==> config.mk <==
export PLATFORM = asap7
export DESIGN_NAME = fetch_unit
export DESIGN_NICKNAME = d
export VERILOG_FILES = /design/src/rtl/rv32ima_pkg.sv /design/src/rtl/fetch_queue.sv /design/src/rtl/fetch_unit.sv
export SDC_FILE = /design/constraint.sdc
export NUM_CORES = 1
export LEC_CHECK = 0
export ABC_AREA = 1
export BUFFER_PORTS_ARGS = -buffer_cell BUFx2_ASAP7_75t_R
export CAP_MARGIN = 10
export CORE_MARGIN = 1
export CORE_UTILIZATION = 53
export CORNER = BC
export CTS_CLUSTER_DIAMETER = 50
export DETAILED_ROUTE_END_ITERATION = 12
export GPL_ROUTABILITY_DRIVEN = 0
export PLACE_DENSITY = 0.76
export SLEW_MARGIN = 30
export SYNTH_ARGS = -nofsm -noshare
export SYNTH_HDL_FRONTEND = slang
export SYNTH_HIERARCHICAL = 1
export SYNTH_MINIMUM_KEEP_SIZE = 0
export SYNTH_SLANG_ARGS = --single-unit
==> constraint.sdc <==
# times in ps, capacitances in fF
create_clock -name CLK -period 230 [get_ports CLK]
set_input_delay 34.5 -clock CLK [delete_from_list [all_inputs] [get_ports CLK]]
set_output_delay 34.5 -clock CLK [all_outputs]
set_load 1 [all_outputs]
==> src/rtl/rv32ima_pkg.sv <==
// Shared types for the RV32IMA front end.
// Fetch state encoding and instruction queue entry.
package rv32ima_pkg;

  typedef logic [31:0] word_t;

  typedef enum logic [1:0] {
    IDLE,
    WAIT,
    DROP
  } fetch_state_t;

  typedef struct packed {
    word_t inst;
    word_t pc;
  } fq_entry_t;

  function automatic word_t word_align(word_t a);
    return a & ~32'h3;
  endfunction

endpackage

==> src/rtl/fetch_queue.sv <==
// Small FIFO of fetched {inst, pc} pairs.
// Push into a full queue succeeds when a pop happens in the same cycle.
module fetch_queue
  import rv32ima_pkg::*;
#(
  parameter  int DEPTH = 2,
  localparam int AW    = $clog2(DEPTH),
  localparam int CW    = AW + 1
) (
  input  logic          clk,
  input  logic          rst_n,
  input  logic          flush,
  input  logic          push,
  input  fq_entry_t     push_data,
  input  logic          pop,
  output fq_entry_t     head,
  output logic          full,
  output logic          empty,
  output logic [CW-1:0] count
);

  fq_entry_t     mem_q [DEPTH];
  logic [AW-1:0] wr_ptr;
  logic [AW-1:0] rd_ptr;
  logic [CW-1:0] cnt;
  logic          do_push;
  logic          do_pop;

  assign do_pop  = pop && !empty;
  assign do_push = push && (!full || do_pop);

  always_ff @(posedge clk or negedge rst_n) begin
    if (!rst_n) begin
      wr_ptr <= '0;
      rd_ptr <= '0;
      cnt    <= '0;
      for (int i = 0; i < DEPTH; i++) begin
        mem_q[i] <= '0;
      end
    end else if (flush) begin
      wr_ptr <= '0;
      rd_ptr <= '0;
      cnt    <= '0;
    end else begin
      if (do_push) begin
        mem_q[wr_ptr] <= push_data;
        wr_ptr        <= wr_ptr + 1'b1;
      end
      if (do_pop) begin
        rd_ptr <= rd_ptr + 1'b1;
      end
      cnt <= cnt + CW'(do_push) - CW'(do_pop);
    end
  end

  assign head  = mem_q[rd_ptr];
  assign full  = (cnt == CW'(DEPTH));
  assign empty = (cnt == '0);
  assign count = cnt;

endmodule

==> src/rtl/fetch_unit.sv <==
// Instruction fetch: one outstanding imem request,
// responses buffered in fetch_queue, redirect flushes.
module fetch_unit
  import rv32ima_pkg::*;
#(
  parameter word_t RESET_PC = 32'h0000_0000,
  parameter int    QDEPTH   = 2
) (
  input  logic        CLK,
  input  logic        nRST,
  output logic        imem_req,
  output logic [31:0] imem_addr,
  input  logic        imem_gnt,
  input  logic        imem_rvalid,
  input  logic [31:0] imem_rdata,
  input  logic        redirect_valid,
  input  logic [31:0] redirect_pc,
  output logic        inst_valid,
  output logic [31:0] inst,
  output logic [31:0] inst_pc,
  input  logic        inst_ready
);

  localparam int          CW      = $clog2(QDEPTH) + 1;
  localparam int          LW      = CW + 1;
  localparam logic [CW:0] DEPTH_L = LW'(QDEPTH);

  fetch_state_t  state_q;
  fetch_state_t  state_d;
  word_t         fetch_pc;
  word_t         req_pc;
  logic          grant;
  logic          can_issue;
  logic          q_push;
  logic          q_pop;
  logic          q_full;
  logic          q_empty;
  logic          q_room;
  logic [CW-1:0] q_count;
  logic [CW:0]   q_level;
  fq_entry_t     q_in;
  fq_entry_t     q_head;

  assign grant  = imem_req && imem_gnt;
  assign q_push = (state_q == WAIT) && imem_rvalid
                  && !redirect_valid;
  assign q_pop  = !q_empty && inst_ready && !redirect_valid;

  // Occupancy after this cycle's push/pop decides issue.
  assign q_level = {1'b0, q_count} + LW'(q_push) - LW'(q_pop);
  assign q_room  = q_full ? (q_pop && !q_push)
                          : (q_level < DEPTH_L);

  always_ff @(posedge CLK or negedge nRST) begin
    if (!nRST) begin
      state_q <= IDLE;
    end else begin
      state_q <= state_d;
    end
  end

  always_comb begin
    state_d = state_q;
    unique case (state_q)
      IDLE: begin
        if (grant) state_d = WAIT;
      end
      WAIT: begin
        if (redirect_valid) begin
          state_d = imem_rvalid ? IDLE : DROP;
        end else if (imem_rvalid) begin
          state_d = grant ? WAIT : IDLE;
        end
      end
      DROP: begin
        if (imem_rvalid) state_d = IDLE;
      end
      default: state_d = IDLE;
    endcase
  end

  always_comb begin
    can_issue = 1'b0;
    unique case (state_q)
      IDLE:    can_issue = 1'b1;
      WAIT:    can_issue = imem_rvalid;
      default: can_issue = 1'b0;
    endcase
    imem_req = nRST && !redirect_valid
               && can_issue && q_room;
  end

  always_ff @(posedge CLK or negedge nRST) begin
    if (!nRST) begin
      fetch_pc <= RESET_PC;
      req_pc   <= RESET_PC;
    end else if (redirect_valid) begin
      fetch_pc <= word_align(redirect_pc);
    end else if (grant) begin
      fetch_pc <= fetch_pc + 32'd4;
      req_pc   <= fetch_pc;
    end
  end

  assign imem_addr = word_align(fetch_pc);
  assign q_in.inst = imem_rdata;
  assign q_in.pc   = req_pc;

  fetch_queue #(
    .DEPTH(QDEPTH)
  ) u_queue (
    .clk      (CLK),
    .rst_n    (nRST),
    .flush    (redirect_valid),
    .push     (q_push),
    .push_data(q_in),
    .pop      (q_pop),
    .head     (q_head),
    .full     (q_full),
    .empty    (q_empty),
    .count    (q_count)
  );

  assign inst_valid = !q_empty;
  assign inst       = q_head.inst;
  assign inst_pc    = q_head.pc;

endmodule

==> asap7_excerpts/config.mk <==
# Excerpt of asap7/config.mk
# A value set with ?= is a default, which the design's own settings replace.
export DONT_USE_CELLS          = *x1p*_ASAP7* *xp*_ASAP7*
export DONT_USE_CELLS          += SDF* ICG*
export MIN_ROUTING_LAYER       ?= M2
export MIN_CLK_ROUTING_LAYER   ?= M4
export MAX_ROUTING_LAYER       ?= M7
==> asap7_excerpts/tech.lef <==
# Excerpt of asap7/lef/asap7_tech_1x_201209.lef
LAYER M2
  TYPE ROUTING ;
  DIRECTION HORIZONTAL ;
  WIDTH 0.018 ;
  PITCH 0.045 0.036 ;
END M2
LAYER M3
  TYPE ROUTING ;
  DIRECTION VERTICAL ;
  PITCH 0.036 ;
  WIDTH 0.018 ;
END M3
LAYER M4
  TYPE ROUTING ;
  DIRECTION HORIZONTAL ;
  PITCH 0.048 ;
  WIDTH 0.024 ;
END M4
LAYER M5
  TYPE ROUTING ;
  DIRECTION VERTICAL ;
  PITCH 0.048 ;
  WIDTH 0.024 ;
END M5
LAYER M6
  TYPE ROUTING ;
  DIRECTION HORIZONTAL ;
  PITCH 0.064 ;
  WIDTH 0.032 ;
END M6
LAYER M7
  TYPE ROUTING ;
  DIRECTION VERTICAL ;
  PITCH 0.064 ;
  WIDTH 0.032 ;
  TYPE ROUTING ;
  DIRECTION VERTICAL ;
END M7
# Excerpt of asap7/lef/asap7sc7p5t_28_R_1x_220121a.lef
SITE asap7sc7p5t
  CLASS CORE ;
  SIZE 0.054 BY 0.270 ;
END asap7sc7p5t
==> asap7_excerpts/setRC.tcl <==
# Excerpt of asap7/setRC.tcl
# kohm/um and fF/um, for estimates until the routed wires are extracted.
set_layer_rc -layer M2 -resistance 4.62311E-02 -capacitance 1.84542E-01
set_layer_rc -layer M3 -resistance 3.63251E-02 -capacitance 1.53955E-01
set_layer_rc -layer M4 -resistance 2.03083E-02 -capacitance 1.89434E-01
set_layer_rc -layer M5 -resistance 1.93005E-02 -capacitance 1.71593E-01
set_layer_rc -layer M6 -resistance 1.18619E-02 -capacitance 1.76146E-01
set_layer_rc -layer M7 -resistance 1.25311E-02 -capacitance 1.47030E-01
set_wire_rc -signal -resistance 3.23151E-02 -capacitance 1.73323E-01
set_wire_rc -clock -resistance 5.13971E-02 -capacitance 1.44549E-01
==> asap7_excerpts/cells.lib <==
/* Parts of the Liberty data used for synthesis and timing (excerpt, values as in the source).
   Cells: for some kinds of gate, the type with the most instances after synthesis of run 1. Some
   cells of the worst setup path after synthesis of run 1 are included. Some of that path's arcs
   have their delay table, with only the index points near the path's slews and loads. Units and
   nominal conditions, the same in each file, are given once. Other cells, attributes and tables are
   omitted. */
/* asap7/lib/NLDM/asap7sc7p5t_AO_RVT_FF_nldm_211120.lib.gz */
library (asap7sc7p5t_AO_RVT_FF_nldm_211120) {
  delay_model : table_lookup;
  capacitive_load_unit (1,ff);
  leakage_power_unit : "1pW";
  time_unit : "1ps";
  voltage_unit : "1V";
  nom_temperature : 0;
  nom_voltage : 0.77;
  operating_conditions (PVT_0P77V_0C) {
    process : 1;
    temperature : 0;
    voltage : 0.77;
  }
  lu_table_template (delay_template_7x7_x1) {
    variable_1 : input_net_transition;
    variable_2 : total_output_net_capacitance;
  }
  cell (AOI21x1_ASAP7_75t_R) {
    area : 0.11664;
    pin (Y) {
      direction : output;
      function : "(!A1 * !B) + (!A2 * !B)";
      timing () {
        related_pin : "A1";
        timing_sense : negative_unate;
        timing_type : combinational;
        cell_fall (delay_template_7x7_x1) {
          index_1 ("10, 20");
          index_2 ("1.44, 2.88, 5.76");
          values ( \
            "9.24866, 12.1756, 17.986", \
            "11.6772, 15.1407, 21.0177" \
          );
        }
      }
    }
    pin (A1) {
      direction : input;
      capacitance : 1.23979;
      rise_capacitance : 1.22328;
      fall_capacitance : 1.23979;
    }
    pin (A2) {
      direction : input;
      capacitance : 1.08977;
      rise_capacitance : 1.08884;
      fall_capacitance : 1.08977;
    }
    pin (B) {
      direction : input;
      capacitance : 1.24162;
      rise_capacitance : 1.24162;
      fall_capacitance : 1.23913;
    }
  }
}
/* asap7/lib/NLDM/asap7sc7p5t_INVBUF_RVT_FF_nldm_220122.lib.gz */
library (asap7sc7p5t_INVBUF_RVT_FF_nldm_211120) {
  lu_table_template (delay_template_7x7_x1) {
    variable_1 : input_net_transition;
    variable_2 : total_output_net_capacitance;
  }
  cell (INVx1_ASAP7_75t_R) {
    area : 0.04374;
    leakage_power () {
      value : 32.6162;
    }
    pin (Y) {
      direction : output;
      function : "!A";
      timing () {
        related_pin : "A";
        timing_sense : negative_unate;
        timing_type : combinational;
        cell_fall (delay_template_7x7_x1) {
          index_1 ("10, 20");
          index_2 ("2.88, 5.76");
          values ( \
            "11.3697, 17.9746", \
            "14.3589, 21.2492" \
          );
        }
      }
    }
    pin (A) {
      direction : input;
      capacitance : 0.683716;
      rise_capacitance : 0.683678;
      fall_capacitance : 0.683716;
    }
  }
}
/* asap7/lib/NLDM/asap7sc7p5t_OA_RVT_FF_nldm_211120.lib.gz */
library (asap7sc7p5t_OA_RVT_FF_nldm_211120) {
  cell (OA21x2_ASAP7_75t_R) {
    area : 0.10206;
    leakage_power () {
      value : 118.393;
    }
    pin (Y) {
      direction : output;
      function : "(A1 * B) + (A2 * B)";
    }
    pin (A1) {
      direction : input;
      capacitance : 0.618357;
      rise_capacitance : 0.61012;
      fall_capacitance : 0.618357;
    }
    pin (A2) {
      direction : input;
      capacitance : 0.64849;
      rise_capacitance : 0.64849;
      fall_capacitance : 0.648421;
    }
    pin (B) {
      direction : input;
      capacitance : 0.636321;
      rise_capacitance : 0.636321;
      fall_capacitance : 0.629252;
    }
  }
}
/* asap7/lib/NLDM/asap7sc7p5t_SIMPLE_RVT_FF_nldm_211120.lib.gz */
library (asap7sc7p5t_SIMPLE_RVT_FF_nldm_250407) {
  lu_table_template (delay_template_7x7) {
    variable_1 : input_net_transition;
    variable_2 : total_output_net_capacitance;
  }
  cell (AND2x2_ASAP7_75t_R) {
    area : 0.08748;
    pin (Y) {
      direction : output;
      function : "(A * B)";
      timing () {
        related_pin : "B";
        timing_sense : positive_unate;
        timing_type : combinational;
        cell_rise (delay_template_7x7) {
          index_1 ("40, 80");
          index_2 ("1.44, 2.88");
          values ( \
            "22.2, 24.7497", \
            "26.787, 29.3834" \
          );
        }
      }
    }
    pin (A) {
      direction : input;
      capacitance : 0.565527;
      rise_capacitance : 0.565527;
      fall_capacitance : 0.554236;
    }
    pin (B) {
      direction : input;
      capacitance : 0.577011;
      rise_capacitance : 0.576139;
      fall_capacitance : 0.577011;
    }
  }
  cell (NAND2x1_ASAP7_75t_R) {
    area : 0.08748;
    cell_leakage_power : 73.0228;
    leakage_power () {
      value : 73.0228;
    }
    pin (Y) {
      direction : output;
      function : "(!A) + (!B)";
      timing () {
        related_pin : "B";
        timing_sense : negative_unate;
        timing_type : combinational;
        cell_fall (delay_template_7x7) {
          index_1 ("5, 10, 20");
          index_2 ("0.72, 1.44");
          values ( \
            "5.07962, 6.60964", \
            "6.2146, 8.04685", \
            "7.52647, 9.95867" \
          );
        }
      }
    }
    pin (A) {
      direction : input;
      capacitance : 1.07898;
      rise_capacitance : 1.07898;
      fall_capacitance : 1.04531;
    }
    pin (B) {
      direction : input;
      capacitance : 1.08055;
      rise_capacitance : 1.07894;
      fall_capacitance : 1.08055;
    }
  }
  cell (NOR2x1_ASAP7_75t_R) {
    area : 0.08748;
    cell_leakage_power : 45.8729;
    leakage_power () {
      value : 45.8729;
    }
    pin (Y) {
      direction : output;
      function : "(!A * !B)";
    }
    pin (A) {
      direction : input;
      capacitance : 1.08944;
      rise_capacitance : 1.05275;
      fall_capacitance : 1.08944;
    }
    pin (B) {
      direction : input;
      capacitance : 1.10419;
      rise_capacitance : 1.10419;
      fall_capacitance : 1.10223;
    }
  }
  cell (NOR2x2_ASAP7_75t_R) {
    area : 0.1458;
    pin (Y) {
      direction : output;
      function : "(!A * !B)";
      timing () {
        related_pin : "A";
        timing_sense : negative_unate;
        timing_type : combinational;
        cell_fall (delay_template_7x7) {
          index_1 ("10, 20, 40");
          index_2 ("1.44, 2.88, 5.76");
          values ( \
            "8.44666, 10.2645, 13.7471", \
            "10.7156, 13.02, 16.8879", \
            "13.7775, 16.8085, 21.8272" \
          );
        }
      }
    }
    pin (A) {
      direction : input;
      capacitance : 2.10831;
      rise_capacitance : 2.03878;
      fall_capacitance : 2.10831;
    }
    pin (B) {
      direction : input;
      capacitance : 2.22658;
      rise_capacitance : 2.22658;
      fall_capacitance : 2.22236;
    }
  }
}
/* asap7/lib/NLDM/asap7sc7p5t_SEQ_RVT_FF_nldm_220123.lib */
library (asap7sc7p5t_SEQ_RVT_FF_nldm_220123) {
  cell (DFFASRHQNx1_ASAP7_75t_R) {
    area : 0.37908;
    leakage_power () {
      value : 190.671;
    }
    pin (QN) {
      direction : output;
      function : "IQN";
    }
    pin (CLK) {
      direction : input;
      capacitance : 0.503152;
      rise_capacitance : 0.503152;
      fall_capacitance : 0.502958;
    }
    pin (D) {
      direction : input;
      capacitance : 0.623429;
      rise_capacitance : 0.623429;
      fall_capacitance : 0.620511;
    }
    pin (RESETN) {
      direction : input;
      capacitance : 0.802909;
      rise_capacitance : 0.802909;
      fall_capacitance : 0.800303;
    }
    pin (SETN) {
      direction : input;
      capacitance : 1.16446;
      rise_capacitance : 1.16211;
      fall_capacitance : 1.16446;
    }
    ff (IQN,IQNN) {
      clear : "!SETN";
      clocked_on : "CLK";
      next_state : "!D";
      preset : "!RESETN";
    }
  }
}
Word level (Yosys, flattened, before mapping). Cells that the tools add are included.

Add/sub/neg operators: 7. Order comparisons: 4. Eq/ne operators: 6. Mux-type cells: 22. Bitwise operators: 3. Reduce and logical (&&, ||, !) cells: 25.

Operator list (count): $mux W64 (4); $bwmux W128 (1); $demux W64 S1 (1); $mux W32 (2); $add A32 B3 Y32 const B (1); $logic_and A1 B1 Y1 (12); $mux W2 (6); $mux W1 (6); $pmux W2 S3 (1); $reduce_bool A2 Y1 (3); $eq A2 B2 Y1 const B (2); $ge A2 B2 Y1 const B (2); $logic_not A1 Y1 (4); $logic_not A2 Y1 (2); $ne A2 B2 Y1 const B (2); $not A1 Y2 (2); $reduce_and A2 Y1 (2); $add A2 B1 Y3 (1); $lt A3 B2 Y1 const B (1); $ne A3 B3 Y1 const B (1); $reduce_and A3 Y1 (1); $sub A3 B1 Y3 (1); $add A1 B1 Y1 const B (2); $add A2 B1 Y2 (1); other kinds (6) (6).

Register bits after elaboration: 198. Input bits: 70.

Longest topological paths before layout. Gate-level depths: netlist of run 1.

Depth after elaboration: 13. Depth in mapped cells: 12. Depth with buffers taken out: 10.

Modules after synthesis. Netlist of run 1, hierarchy kept.

By module, submodules not included: fetch_queue (times used 1, cells an instance 651, area each 97.190 um2); fetch_unit (times used 1, cells an instance 495, area each 62.592 um2).

Worst setup path before layout of run 1. OpenSTA, ideal clock, no wires.

Kind: reg2reg. Start point: register u_queue.cnt[0], in the netlist u_queue/count[0]. End point: register fetch_pc[27]. Setup time: 15.1 ps. Data arrival time: 216.1 ps. Slack: -1.2 ps. Stages on the path, launching flop included: 12. Period minus slack after synthesis: 231.2 ps. Cells stage by stage: DFFASRHQNx1 -> AND2x2 -> INVx1 -> NAND3x1 -> NOR2x2 -> AOI21x1 -> AOI21x1 -> AOI21x1 -> BUFx6f -> BUFx6f -> NAND2x1 -> OAI21x1.

Word-level cells in the longest chain between the ends: 10. Elaborated cells on any way between the ends: 13. Those cells by class: add/sub: 2; order compare: 1; eq/ne: 1; mux: 1; reduce/logical: 8.

Ends and longest elaborated chain: start, declared (line fetch_queue.sv:25) `logic [CW-1:0] cnt;`; start signal, assigned (line fetch_queue.sv:52) `cnt <= cnt + CW'(do_push) - CW'(do_pop);`; $logic_not A2 Y1 * (line fetch_queue.sv:58) `assign empty = (cnt == '0);`; net q_empty (line fetch_unit.sv:37) `logic q_empty;`; $logic_not A1 Y1 *; net inst_valid (line fetch_unit.sv:18) `output logic inst_valid,`; $logic_and A1 B1 Y1 * (2 in series) (line fetch_unit.sv:47) `assign q_pop = !q_empty && inst_ready && !redirect_valid;`; $sub A3 B1 Y3 (line fetch_unit.sv:50) `assign q_level = {1'b0, q_count} + LW'(q_push) - LW'(q_pop);`; $lt A3 B2 Y1 (line fetch_unit.sv:52) `: (q_level < DEPTH_L);`; $mux W1 * (line fetch_unit.sv:51) `assign q_room = q_full ? (q_pop && !q_push)`; $logic_and A1 B1 Y1 * (line fetch_unit.sv:90) `&& can_issue && q_room;`; net imem_req (line fetch_unit.sv:11) `output logic imem_req,`; $logic_and A1 B1 Y1 * (line fetch_unit.sv:44) `assign grant = imem_req && imem_gnt;`; $reduce_bool A2 Y1 (no line) *; end signal, assigned (line fetch_unit.sv:98) `fetch_pc <= word_align(redirect_pc);`; end signal, assigned (line fetch_unit.sv:100) `fetch_pc <= fetch_pc + 32'd4;`; end, declared (line fetch_unit.sv:30) `word_t fetch_pc;`.

The timed path passes the listed nets; every way through them passes the cells marked *. A chain may end at the register's enable or synchronous reset.

Final worst setup path of run 1.
Start point: register state_q[1]. End point: register req_pc[18].

Word-level cells in the longest chain between the ends: 10. Elaborated cells on any way between the ends: 15. Those cells by class: add/sub: 2; order compare: 1; eq/ne: 1; mux: 2; reduce/logical: 9.

Ends and longest elaborated chain: start, declared (line fetch_unit.sv:28) `fetch_state_t state_q;`; start signal, assigned (line fetch_unit.sv:58) `state_q <= state_d;`; $eq A2 B1 Y1 (line fetch_unit.sv:45, fetch_unit.sv:84); $logic_and A1 B1 Y1 (line fetch_unit.sv:45) `assign q_push = (state_q == WAIT) && imem_rvalid`; $logic_and A1 B1 Y1 (line fetch_unit.sv:46) `&& !redirect_valid;`; $add A2 B1 Y3 (line fetch_unit.sv:50); $sub A3 B1 Y3 (line fetch_unit.sv:50); $lt A3 B2 Y1 (line fetch_unit.sv:52); $mux W1 (line fetch_unit.sv:51); $logic_and A1 B1 Y1 * (line fetch_unit.sv:90); $logic_and A1 B1 Y1 * (line fetch_unit.sv:44); $reduce_and A2 Y1 (no line) *; end signal, assigned (line fetch_unit.sv:101) `req_pc <= fetch_pc;`; end, declared (line fetch_unit.sv:31) `word_t req_pc;`.

Mark *: on every way between the ends. The rest lies on a longest branch, timed or not.

The excerpt's cells in the synthesized netlist of run 1.
Cells by type: NAND2x1 (count 261, area of all instances 22.832 um2); DFFASRHQNx1 (count 194, area of all instances 73.542 um2); INVx1 (count 141, area of all instances 6.167 um2); NOR2x1 (count 116, area of all instances 10.148 um2); OA21x2 (count 101, area of all instances 10.308 um2); AOI21x1 (count 28, area of all instances 3.266 um2); AND2x2 (count 25, area of all instances 2.187 um2); NOR2x2 (count 3, area of all instances 0.437 um2); types not in the excerpt (21) (count 277, area of all instances 30.895 um2); total (count 1146, area of all instances 159.782 um2).

Slew, load and delay along the worst setup path after synthesis of run 1. OpenSTA, ideal clock, no wires.

Kind: reg2reg. Clock arrival at the launching flip-flop: 0.0 ps.

Arcs: DFFASRHQNx1 (timing arc CLK to QN, edges rise to rise, slew at the input 0.0 ps, load 5.62 fF, cell delay 54.0 ps, arrival at the output 54.0 ps); AND2x2 (timing arc B to Y, edges rise to rise, slew at the input 43.1 ps, load 2.03 fF, cell delay 23.6 ps, arrival at the output 77.6 ps); INVx1 (timing arc A to Y, edges rise to fall, slew at the input 11.1 ps, load 3.51 fF, cell delay 13.1 ps, arrival at the output 90.7 ps); NAND3x1 (timing arc A to Y, edges fall to rise, slew at the input 19.2 ps, load 2.04 fF, cell delay 15.4 ps, arrival at the output 106.2 ps); NOR2x2 (timing arc A to Y, edges rise to fall, slew at the input 21.8 ps, load 2.17 fF, cell delay 12.2 ps, arrival at the output 118.4 ps); AOI21x1 (timing arc A2 to Y, edges fall to rise, slew at the input 13.1 ps, load 1.22 fF, cell delay 10.7 ps, arrival at the output 129.1 ps); AOI21x1 (timing arc A1 to Y, edges rise to fall, slew at the input 15.2 ps, load 4.31 fF, cell delay 16.6 ps, arrival at the output 145.7 ps); AOI21x1 (timing arc A2 to Y, edges fall to rise, slew at the input 24.7 ps, load 2.49 fF, cell delay 16.5 ps, arrival at the output 162.2 ps); BUFx6f (timing arc A to Y, edges rise to rise, slew at the input 22.1 ps, load 11.30 fF, cell delay 20.2 ps, arrival at the output 182.4 ps); BUFx6f (timing arc A to Y, edges rise to rise, slew at the input 15.0 ps, load 12.07 fF, cell delay 18.9 ps, arrival at the output 201.3 ps); NAND2x1 (timing arc B to Y, edges rise to fall, slew at the input 15.6 ps, load 1.38 fF, cell delay 8.9 ps, arrival at the output 210.2 ps); OAI21x1 (timing arc B to Y, edges fall to rise, slew at the input 11.8 ps, load 0.62 fF, cell delay 5.9 ps, arrival at the output 216.1 ps).

Data arrival time: 216.1 ps. Required time: 214.9 ps. Slack: -1.2 ps.

==> results.py, run 1 <==
metrics = {
    "outcome": {
        "run_status": "complete, but fails checks",
        "violated_checks": "negative setup slack",
    },
    "route": {
        "detailedRoute.firstIterationViolations": 280,
        "vias": 11300,
        "drt-wirelength-per-cell_um": 1.78,
        "detail_route.drc_violations": 0,
        "avgViaCountPerCell": 6.32,
        "route.final.wire_length_um": 3170,
        "drt_pre_antenna_iters": 4,
        "drtAntennaViolNets": 0,
    },
    "power": {
        "peakVddDrop_v": 0.00718,
        "seqPwrFrac_pct": 43.4,
        "pwr_density_cell_nw_per_um2": 19300,
        "clockPowerShare_pct": 27.6,
        "sw_ratio_pct": 31.7,
        "p_leak_nw": 115,
        "switching_power_w": 0.00123,
        "p_int_w": 0.00265,
        "comb_power_share_pct": 29.0,
    },
    "placement": {
        "hpwlAfterDp_um": 2200,
        "place.port_buffers": 163,
        "placed_instances": 1625,
    },
    "synth": {
        "postSynthCellCount": 1146,
        "postSynthAreaPerCell_um2": 0.139,
        "ys_seq_area_share_pct": 46.0,
        "synth.ff_latch_count": 194,
        "yosys_warnings": 33,
        "netlist-cell-type-count": 29,
        "netlist_area_um2": 160,
    },
    "finish": {
        "final_layout_size_suffix_gt1_share_pct": 33.3,
        "n_fill_cell": 1580,
        "post_route_utilization_pct": 67.2,
        "synthToLayoutAreaGrowth_pct": 26.0,
        "antenna_cells": 0,
        "mostFrequentLayoutCells": "258 x NAND2x1, 258 x BUFx2, 194 x DFFASRHQNx1, 194 x TIEHIx1, 138 x INVx1",
        "nets": 1711,
        "final_cell_count_without_fillers": 1782,
        "area.sequential_um2": 73.5,
        "multi_input_logic_area_um2": 73.8,
    },
    "clock_tree": {
        "tritoncts": "built",
        "max-clock-path-buffers": 2,
        "numClockSinks": 194,
        "h-tree-depth": 4,
        "clk-insertion-delay-late_ps": 64,
        "cts-buffers-inserted": 17,
        "cts-root-buf": "BUFx4",
        "clk_pin_slew_worst_setup_hold_paths_ps": 16,
    },
    "timing": {
        "tightestPinTransition_ps": 198,
        "setup_ws_ps": -13.7,
        "report.final.setup_viol": 91,
        "final_hold_violation_count": 0,
        "timing.max_slew.rel_slack_pct": 38.0,
        "rsz0062_at_grt": "yes",
        "period_needed_ps": 244,
        "fin_worst_skew_ps": 5.37,
        "final_max_slew_viol_count": 0,
        "layout_worst_path_cycle_share_pct": 106,
        "max_clock_freq_mhz": 4100,
    },
    "setup_path": {
        "worstSetupStartpointType": "flip-flop",
        "critical_path_peak_fanout": 15,
        "cells_along_the_critical_path": "INVx1 > NOR2x1 > NAND2x1 > NAND3x1 > NAND2x1 > AOI21x1 > BUFx3 > BUFx6f > NAND2x2 > BUFx6f > OA21x2",
        "register_to_register_path_setup_slack_ps": -14,
        "critical_path_required_ps": 278,
        "worst-endpoint-arrival_ps": 292,
        "critical-path-max-stage-delay_ps": 53,
        "worst_setup_path_end_kind": "flip-flop",
        "rr_startpoint": "state_q[1]",
        "number_of_cells_traversed_by_the_worst_register_to_register_path": 11,
        "worstReg2RegEnd": "req_pc[18]",
        "worst-setup-path-type": "flip-flop to flip-flop",
        "critical_path.startpoint": "state_q[1]",
        "critical_path_cell_with_the_highest_stage_delay": "DFFASRHQNx1",
    },
    "run": {
        "maxCapViolations": 0,
    },
    "grt": {
        "via_count_of_the_first_global_routing_pass": 10200,
        "gr-usage-all-layers_pct": 10.1,
        "pin_count_of_the_biggest_net_entering_global_routing": 135,
        "grt_pass1_wl_um": 4900,
        "grt_remaining_overflow": 0,
    },
    "min_path": {
        "min-delay-start": "redirect_pc[24]",
        "hold-path-cell-count": 5,
        "whs_endpoint": "fetch_pc[24]",
        "hold_class": "input pin to flip-flop",
    },
    "floorplanning": {
        "floorplan.core_area_um2": 300,
        "rows": 64,
        "die-height_um": 19.4,
        "start_util_pct": 53.3,
        "die_area_um2": 375,
        "io_pins": 168,
        "die-width_um": 19.4,
    },
}
==> cells by family (layout without fill, tap and decap cells) <==
logic type,after synthesis,after routing,share of synthesized area (%)
other,3,200,0.0821
flip-flops,194,194,46.0
buffers and inverters,205,514,8.09
AO/OA/AOI/OAI,283,283,18.5
XOR/XNOR,21,21,2.11
AND/OR/NAND/NOR,440,442,25.2
==> worst max path at each step <==
| stage | to | slack (ps) | cells after the start |
|---|---|---|---|
| finish | req_pc[18] | -14 | 11 |
| global route | imem_req | -18 | 7 |
| CTS | imem_req | -8 | 7 |
| detailed placement | fetch_pc[18] | -3 | 11 |
| global placement | fetch_pc[21] | -1 | 11 |
| floorplan | req_pc[29] | 0.007 | 10 |
==> state kept, by name, indices dropped and copies added, names as in the netlist <==
register	cells
u_queue/mem_q	128
fetch_pc	30
req_pc	30
state_q	2
u_queue/count	2
u_queue/rd_ptr	1
u_queue/wr_ptr	1
==> worst max-delay path, delay by kind of cell (launching register included) <==
kind	cells	cell delay (ps)
AOI/OAI and AO/OA	2	30
buffers and inverters	4	70
and+or+nand+nor	5	67
DFF	1	53
==> stage by stage <==
stage               hold WS [ps]  TNS (ps)  total power (W)  setup WS, ps  cell area (um2)
floorplan                   17.6         0          0.00241       0.00681              168
global placement            37.8     -3.65          0.00276         -1.10              183
detailed placement          38.0     -34.0          0.00278         -3.45              183
CTS                        0.752      -226          0.00387         -7.62              197
global route               0.817     -1345          0.00401         -18.5              201
finish                      2.47      -650          0.00388         -13.7              201
==> synth_stat cells <==
cell	count	area, um2
AND2x2	25	2.19
AND3x1	9	0.787
AND3x4	1	0.204
AND4x1	1	0.102
AO21x1	67	5.86
AOI21x1	28	3.27
BUFx12f	6	1.57
BUFx2	31	2.26
BUFx3	8	0.700
BUFx4f	9	1.05
BUFx6f	6	0.875
DFFASRHQNx1	194	73.5
INVx1	141	6.17
INVx2	1	0.0583
INVx3	1	0.0729
INVx4	2	0.175
NAND2x1	261	22.8
NAND2x2	13	1.90
NAND3x1	6	0.962
NOR2x1	116	10.1
NOR2x2	3	0.437
NOR3x1	3	0.481
OA21x2	101	10.3
OAI21x1	87	10.1
OR2x2	1	0.0875
OR4x1	1	0.102
TIEHIx1	2	0.0875
TIELOx1	1	0.0437
XOR2x2	21	3.37
==> per-layer routing <==
layer	share of wire, %	vias to the layer above	routed length (um)	GRT usage (%)
M7	0	-	0	0
M2	38	6260	1210	24.6
M4	9.9	76	313	2.74
M3	50	591	1580	20.2
M6	0	0	0	0
M5	2.2	0	69	2.02
M1	-	4340	-	-
==> power groups by stage <==
stage / Clock, W / Combinational (W) / Sequential [W]
after CTS: 0.00108 / 0.00110 / 0.00168
final: 0.00107 / 0.00113 / 0.00169
after detailed placement: 0 / 0.00106 / 0.00171
after global routing: 0.00112 / 0.00119 / 0.00170
after global placement: 0 / 0.00105 / 0.00171
after floorplan: 0 / 0.000727 / 0.00169
==> cell type report <==
class	instances	share of cell area [%]
multi-input combinational	746	36.7
clock buffer	24	2.34
clock inverter	8	0.384
sequential	194	36.5
tie	200	4.34
tap	128	1.85
timing repair buffer	337	14.6
inverter	145	3.26
==> what timing repair did <==
action / in CTS / in global routing
gates resized for setup: 17 / 46
hold buffers: 99 / 0
setup endpoints to repair: 143 / 179
endpoints found under the hold margin: 97 / 0
pin swaps: 3 / 9
setup buffers: 6 / 6
cloned: 2 / 10
Note: power is estimated with default switching activity, not from simulation.
==> inputs of run 2 (changes only) <==
- REMOVE_ABC_BUFFERS: not set -> 1
- SETUP_SLACK_MARGIN: not set -> 30.0
==> run 2 against run 1 <==
  * The run still ends with negative setup slack unresolved
  * First-iteration DRC count decreased by 19%
  * Largest cell class unchanged
  * Sequential cell count unchanged
  * Die area is the same
  * Clock power decreased by 7%
  * Power up 2.0%
  * Clock-buffer cell count shrank 3
  * Worst hold slack better by 0.22 ps
  * Fmax grew 0.47%
  * Utilization is 8.2 points higher
  * Register-to-register slack improved by 7 ps
==> results.py, run 2 (synthesis results as in run 1) <==
metrics = {
    "finish": {
        "post_route_utilization_pct": 75.4,
        "largest_registers": "u_queue/mem_q: 128 flops, fetch_pc: 30 flops, req_pc: 30 flops",
        "layout_commonest_cell": "BUFx2",
        "antenna_cells": 0,
        "mostFrequentLayoutCells": "237 x BUFx2, 194 x DFFASRHQNx1, 194 x TIEHIx1, 164 x NAND2x2, 114 x INVx1",
        "nets": 1784,
        "register_with_the_most_flip_flops": "u_queue/mem_q",
        "postLayoutCellArea_um2": 226,
        "largest_reg_flops": 128,
        "final_layout_size_suffix_gt1_share_pct": 47.2,
        "synthToLayoutAreaGrowth_pct": 41.3,
    },
    "setup_path": {
        "critical_path_required_ps": 196,
        "worst-setup-path-type": "flip-flop to output port",
        "critical-path-max-stage-delay_ps": 50,
        "critical_path.startpoint": "u_queue/rd_ptr",
        "worst_setup_path_end_kind": "output port",
        "critical_path_cell_with_the_highest_stage_delay": "DFFASRHQNx1",
        "critical_path_peak_fanout": 8,
        "worstSetupStartpointType": "flip-flop",
        "rr_startpoint": "state_q[0]",
        "worst-endpoint-arrival_ps": 208,
        "cells_along_the_critical_path": "BUFx6f > BUFx12f > NOR2x1 > AO21x1 > BUFx2",
    },
    "route": {
        "detailedRoute.firstIterationViolations": 227,
        "avgViaCountPerCell": 6.38,
        "drt_pre_antenna_iters": 4,
        "vias": 11800,
        "detail_route.drc_violations": 0,
        "drtAntennaViolNets": 0,
        "route.final.wire_length_um": 3660,
        "drt-wirelength-per-cell_um": 1.97,
    },
    "grt": {
        "grt_pass1_wl_um": 5660,
        "pin_count_of_the_biggest_net_entering_global_routing": 86,
        "gr-usage-all-layers_pct": 12.0,
        "via_count_of_the_first_global_routing_pass": 11200,
        "grt_remaining_overflow": 0,
    },
    "timing": {
        "tightestPinTransition_ps": 153,
        "period_needed_ps": 243,
        "timing.max_slew.rel_slack_pct": 52.1,
        "layout_worst_path_cycle_share_pct": 105,
        "final_hold_violation_count": 0,
        "report.final.setup_viol": 146,
        "setup_ws_ps": -12.6,
        "rsz0062_at_grt": "yes",
        "fin_worst_skew_ps": 6.85,
        "final_max_slew_viol_count": 0,
        "max_clock_freq_mhz": 4120,
    },
    "min_path": {
        "min-delay-start": "redirect_pc[22]",
        "hold_class": "input pin to flip-flop",
    },
    "floorplanning": {
        "die_area_um2": 375,
        "io_pins": 168,
        "floorplan.core_area_um2": 300,
        "start_util_pct": 53.3,
        "die-height_um": 19.4,
        "rows": 64,
        "die-width_um": 19.4,
    },
    "clock_tree": {
        "h-tree-depth": 4,
        "clk_pin_slew_worst_setup_hold_paths_ps": 16,
        "cts-buffers-inserted": 17,
        "max-clock-path-buffers": 2,
        "numClockSinks": 194,
        "tritoncts": "built",
        "cts-root-buf": "BUFx4",
        "clk-insertion-delay-late_ps": 66,
    },
    "run": {
        "maxCapViolations": 0,
    },
    "placement": {
        "placed_cell_area_um2": 184,
        "place.port_buffers": 163,
        "hpwlAfterDp_um": 2240,
    },
    "power": {
        "p_leak_nw": 151,
        "pwr_density_cell_nw_per_um2": 17500,
        "peakVddDrop_v": 0.00641,
    },
    "outcome": {
        "run_status": "complete, but fails checks",
        "violated_checks": "negative setup slack",
    },
}
==> run 2: final timing paths <==
check | endpoint | slack, ps | cells after the start
worst max-delay path | inst[30] | -13 | 5
worst min-delay path | fetch_pc[22] | 3 | 5
min in group asynchronous | fetch_pc[26] | 14 | 3
max in group asynchronous | u_queue/mem_q[33] | 161 | 3
worst min register to register | u_queue/mem_q[118] | 38 | 1
worst max register to register | u_queue/mem_q[14] | -7 | 10
==> run 2: critical path: cells and delay by family, from the launching register on <==
| family | cells | cell delay [ps] |
|---|---|---|
| AND/OR/NAND/NOR | 1 | 12 |
| flip-flops | 1 | 50 |
| AO/OA/AOI/OAI | 1 | 17 |
| buffers and inverters | 3 | 52 |
==> run 2: layout make-up <==
cell class / instances / area [um2]
tap: 128 / 3.73
clock inverter: 11 / 2.20
sequential: 194 / 73.5
inverter: 145 / 6.95
multi-input combinational: 746 / 83.8
fill: 1340 / 73.7
timing repair buffer: 409 / 43.0
tie: 200 / 8.75
clock buffer: 21 / 3.76
timing repair inverter: 1 / 0.102
==> run 2: metal layers <==
| layer | vias to the layer above | GRT usage, % | wire length, um |
|---|---|---|---|
| M2 | 6540 | 27.1 | 1260 |
| M3 | 720 | 25.9 | 1950 |
| M4 | 96 | 3.12 | 374 |
| M6 | 0 | 0 | 0 |
| M7 | - | 0 | 0 |
| M5 | 0 | 2.12 | 79 |
| M1 | 4487 | - | - |
==> run 2: metrics by stage <==
step | total power (W) | setup WS [ps] | setup TNS [ps] | hold WS [ps] | instances
finish | 0.00396 | -12.6 | -698 | 2.69 | 1855
floorplan | 0.00240 | -204 | -28697 | 17.6 | 1283
global placement | 0.00275 | 2.18 | 0 | 37.6 | 1631
global route | 0.00408 | -17.3 | -1630 | 0.265 | 1855
CTS | 0.00391 | -7.20 | -244 | 2.76 | 1832
detailed placement | 0.00276 | -0.163 | -0.163 | 38.2 | 1631
==> run 2: report_power, final <==
group / switching [W] / leakage (nW) / internal, W
combinational: 0.000588 / 123 / 0.000666
clock: 0.000516 / 4.41 / 0.000485
sequential: 0.000232 / 23.8 / 0.00147
==> run 2: timing repair <==
action | CTS | global route
hold endpoints to repair | 95 | 2
hold buffers | 96 | 2
cloned | 42 | 2
setup buffers | 31 | 19
pin swaps | 35 | 50
gates resized for setup | 330 | 75
setup endpoints to repair | 255 | 279
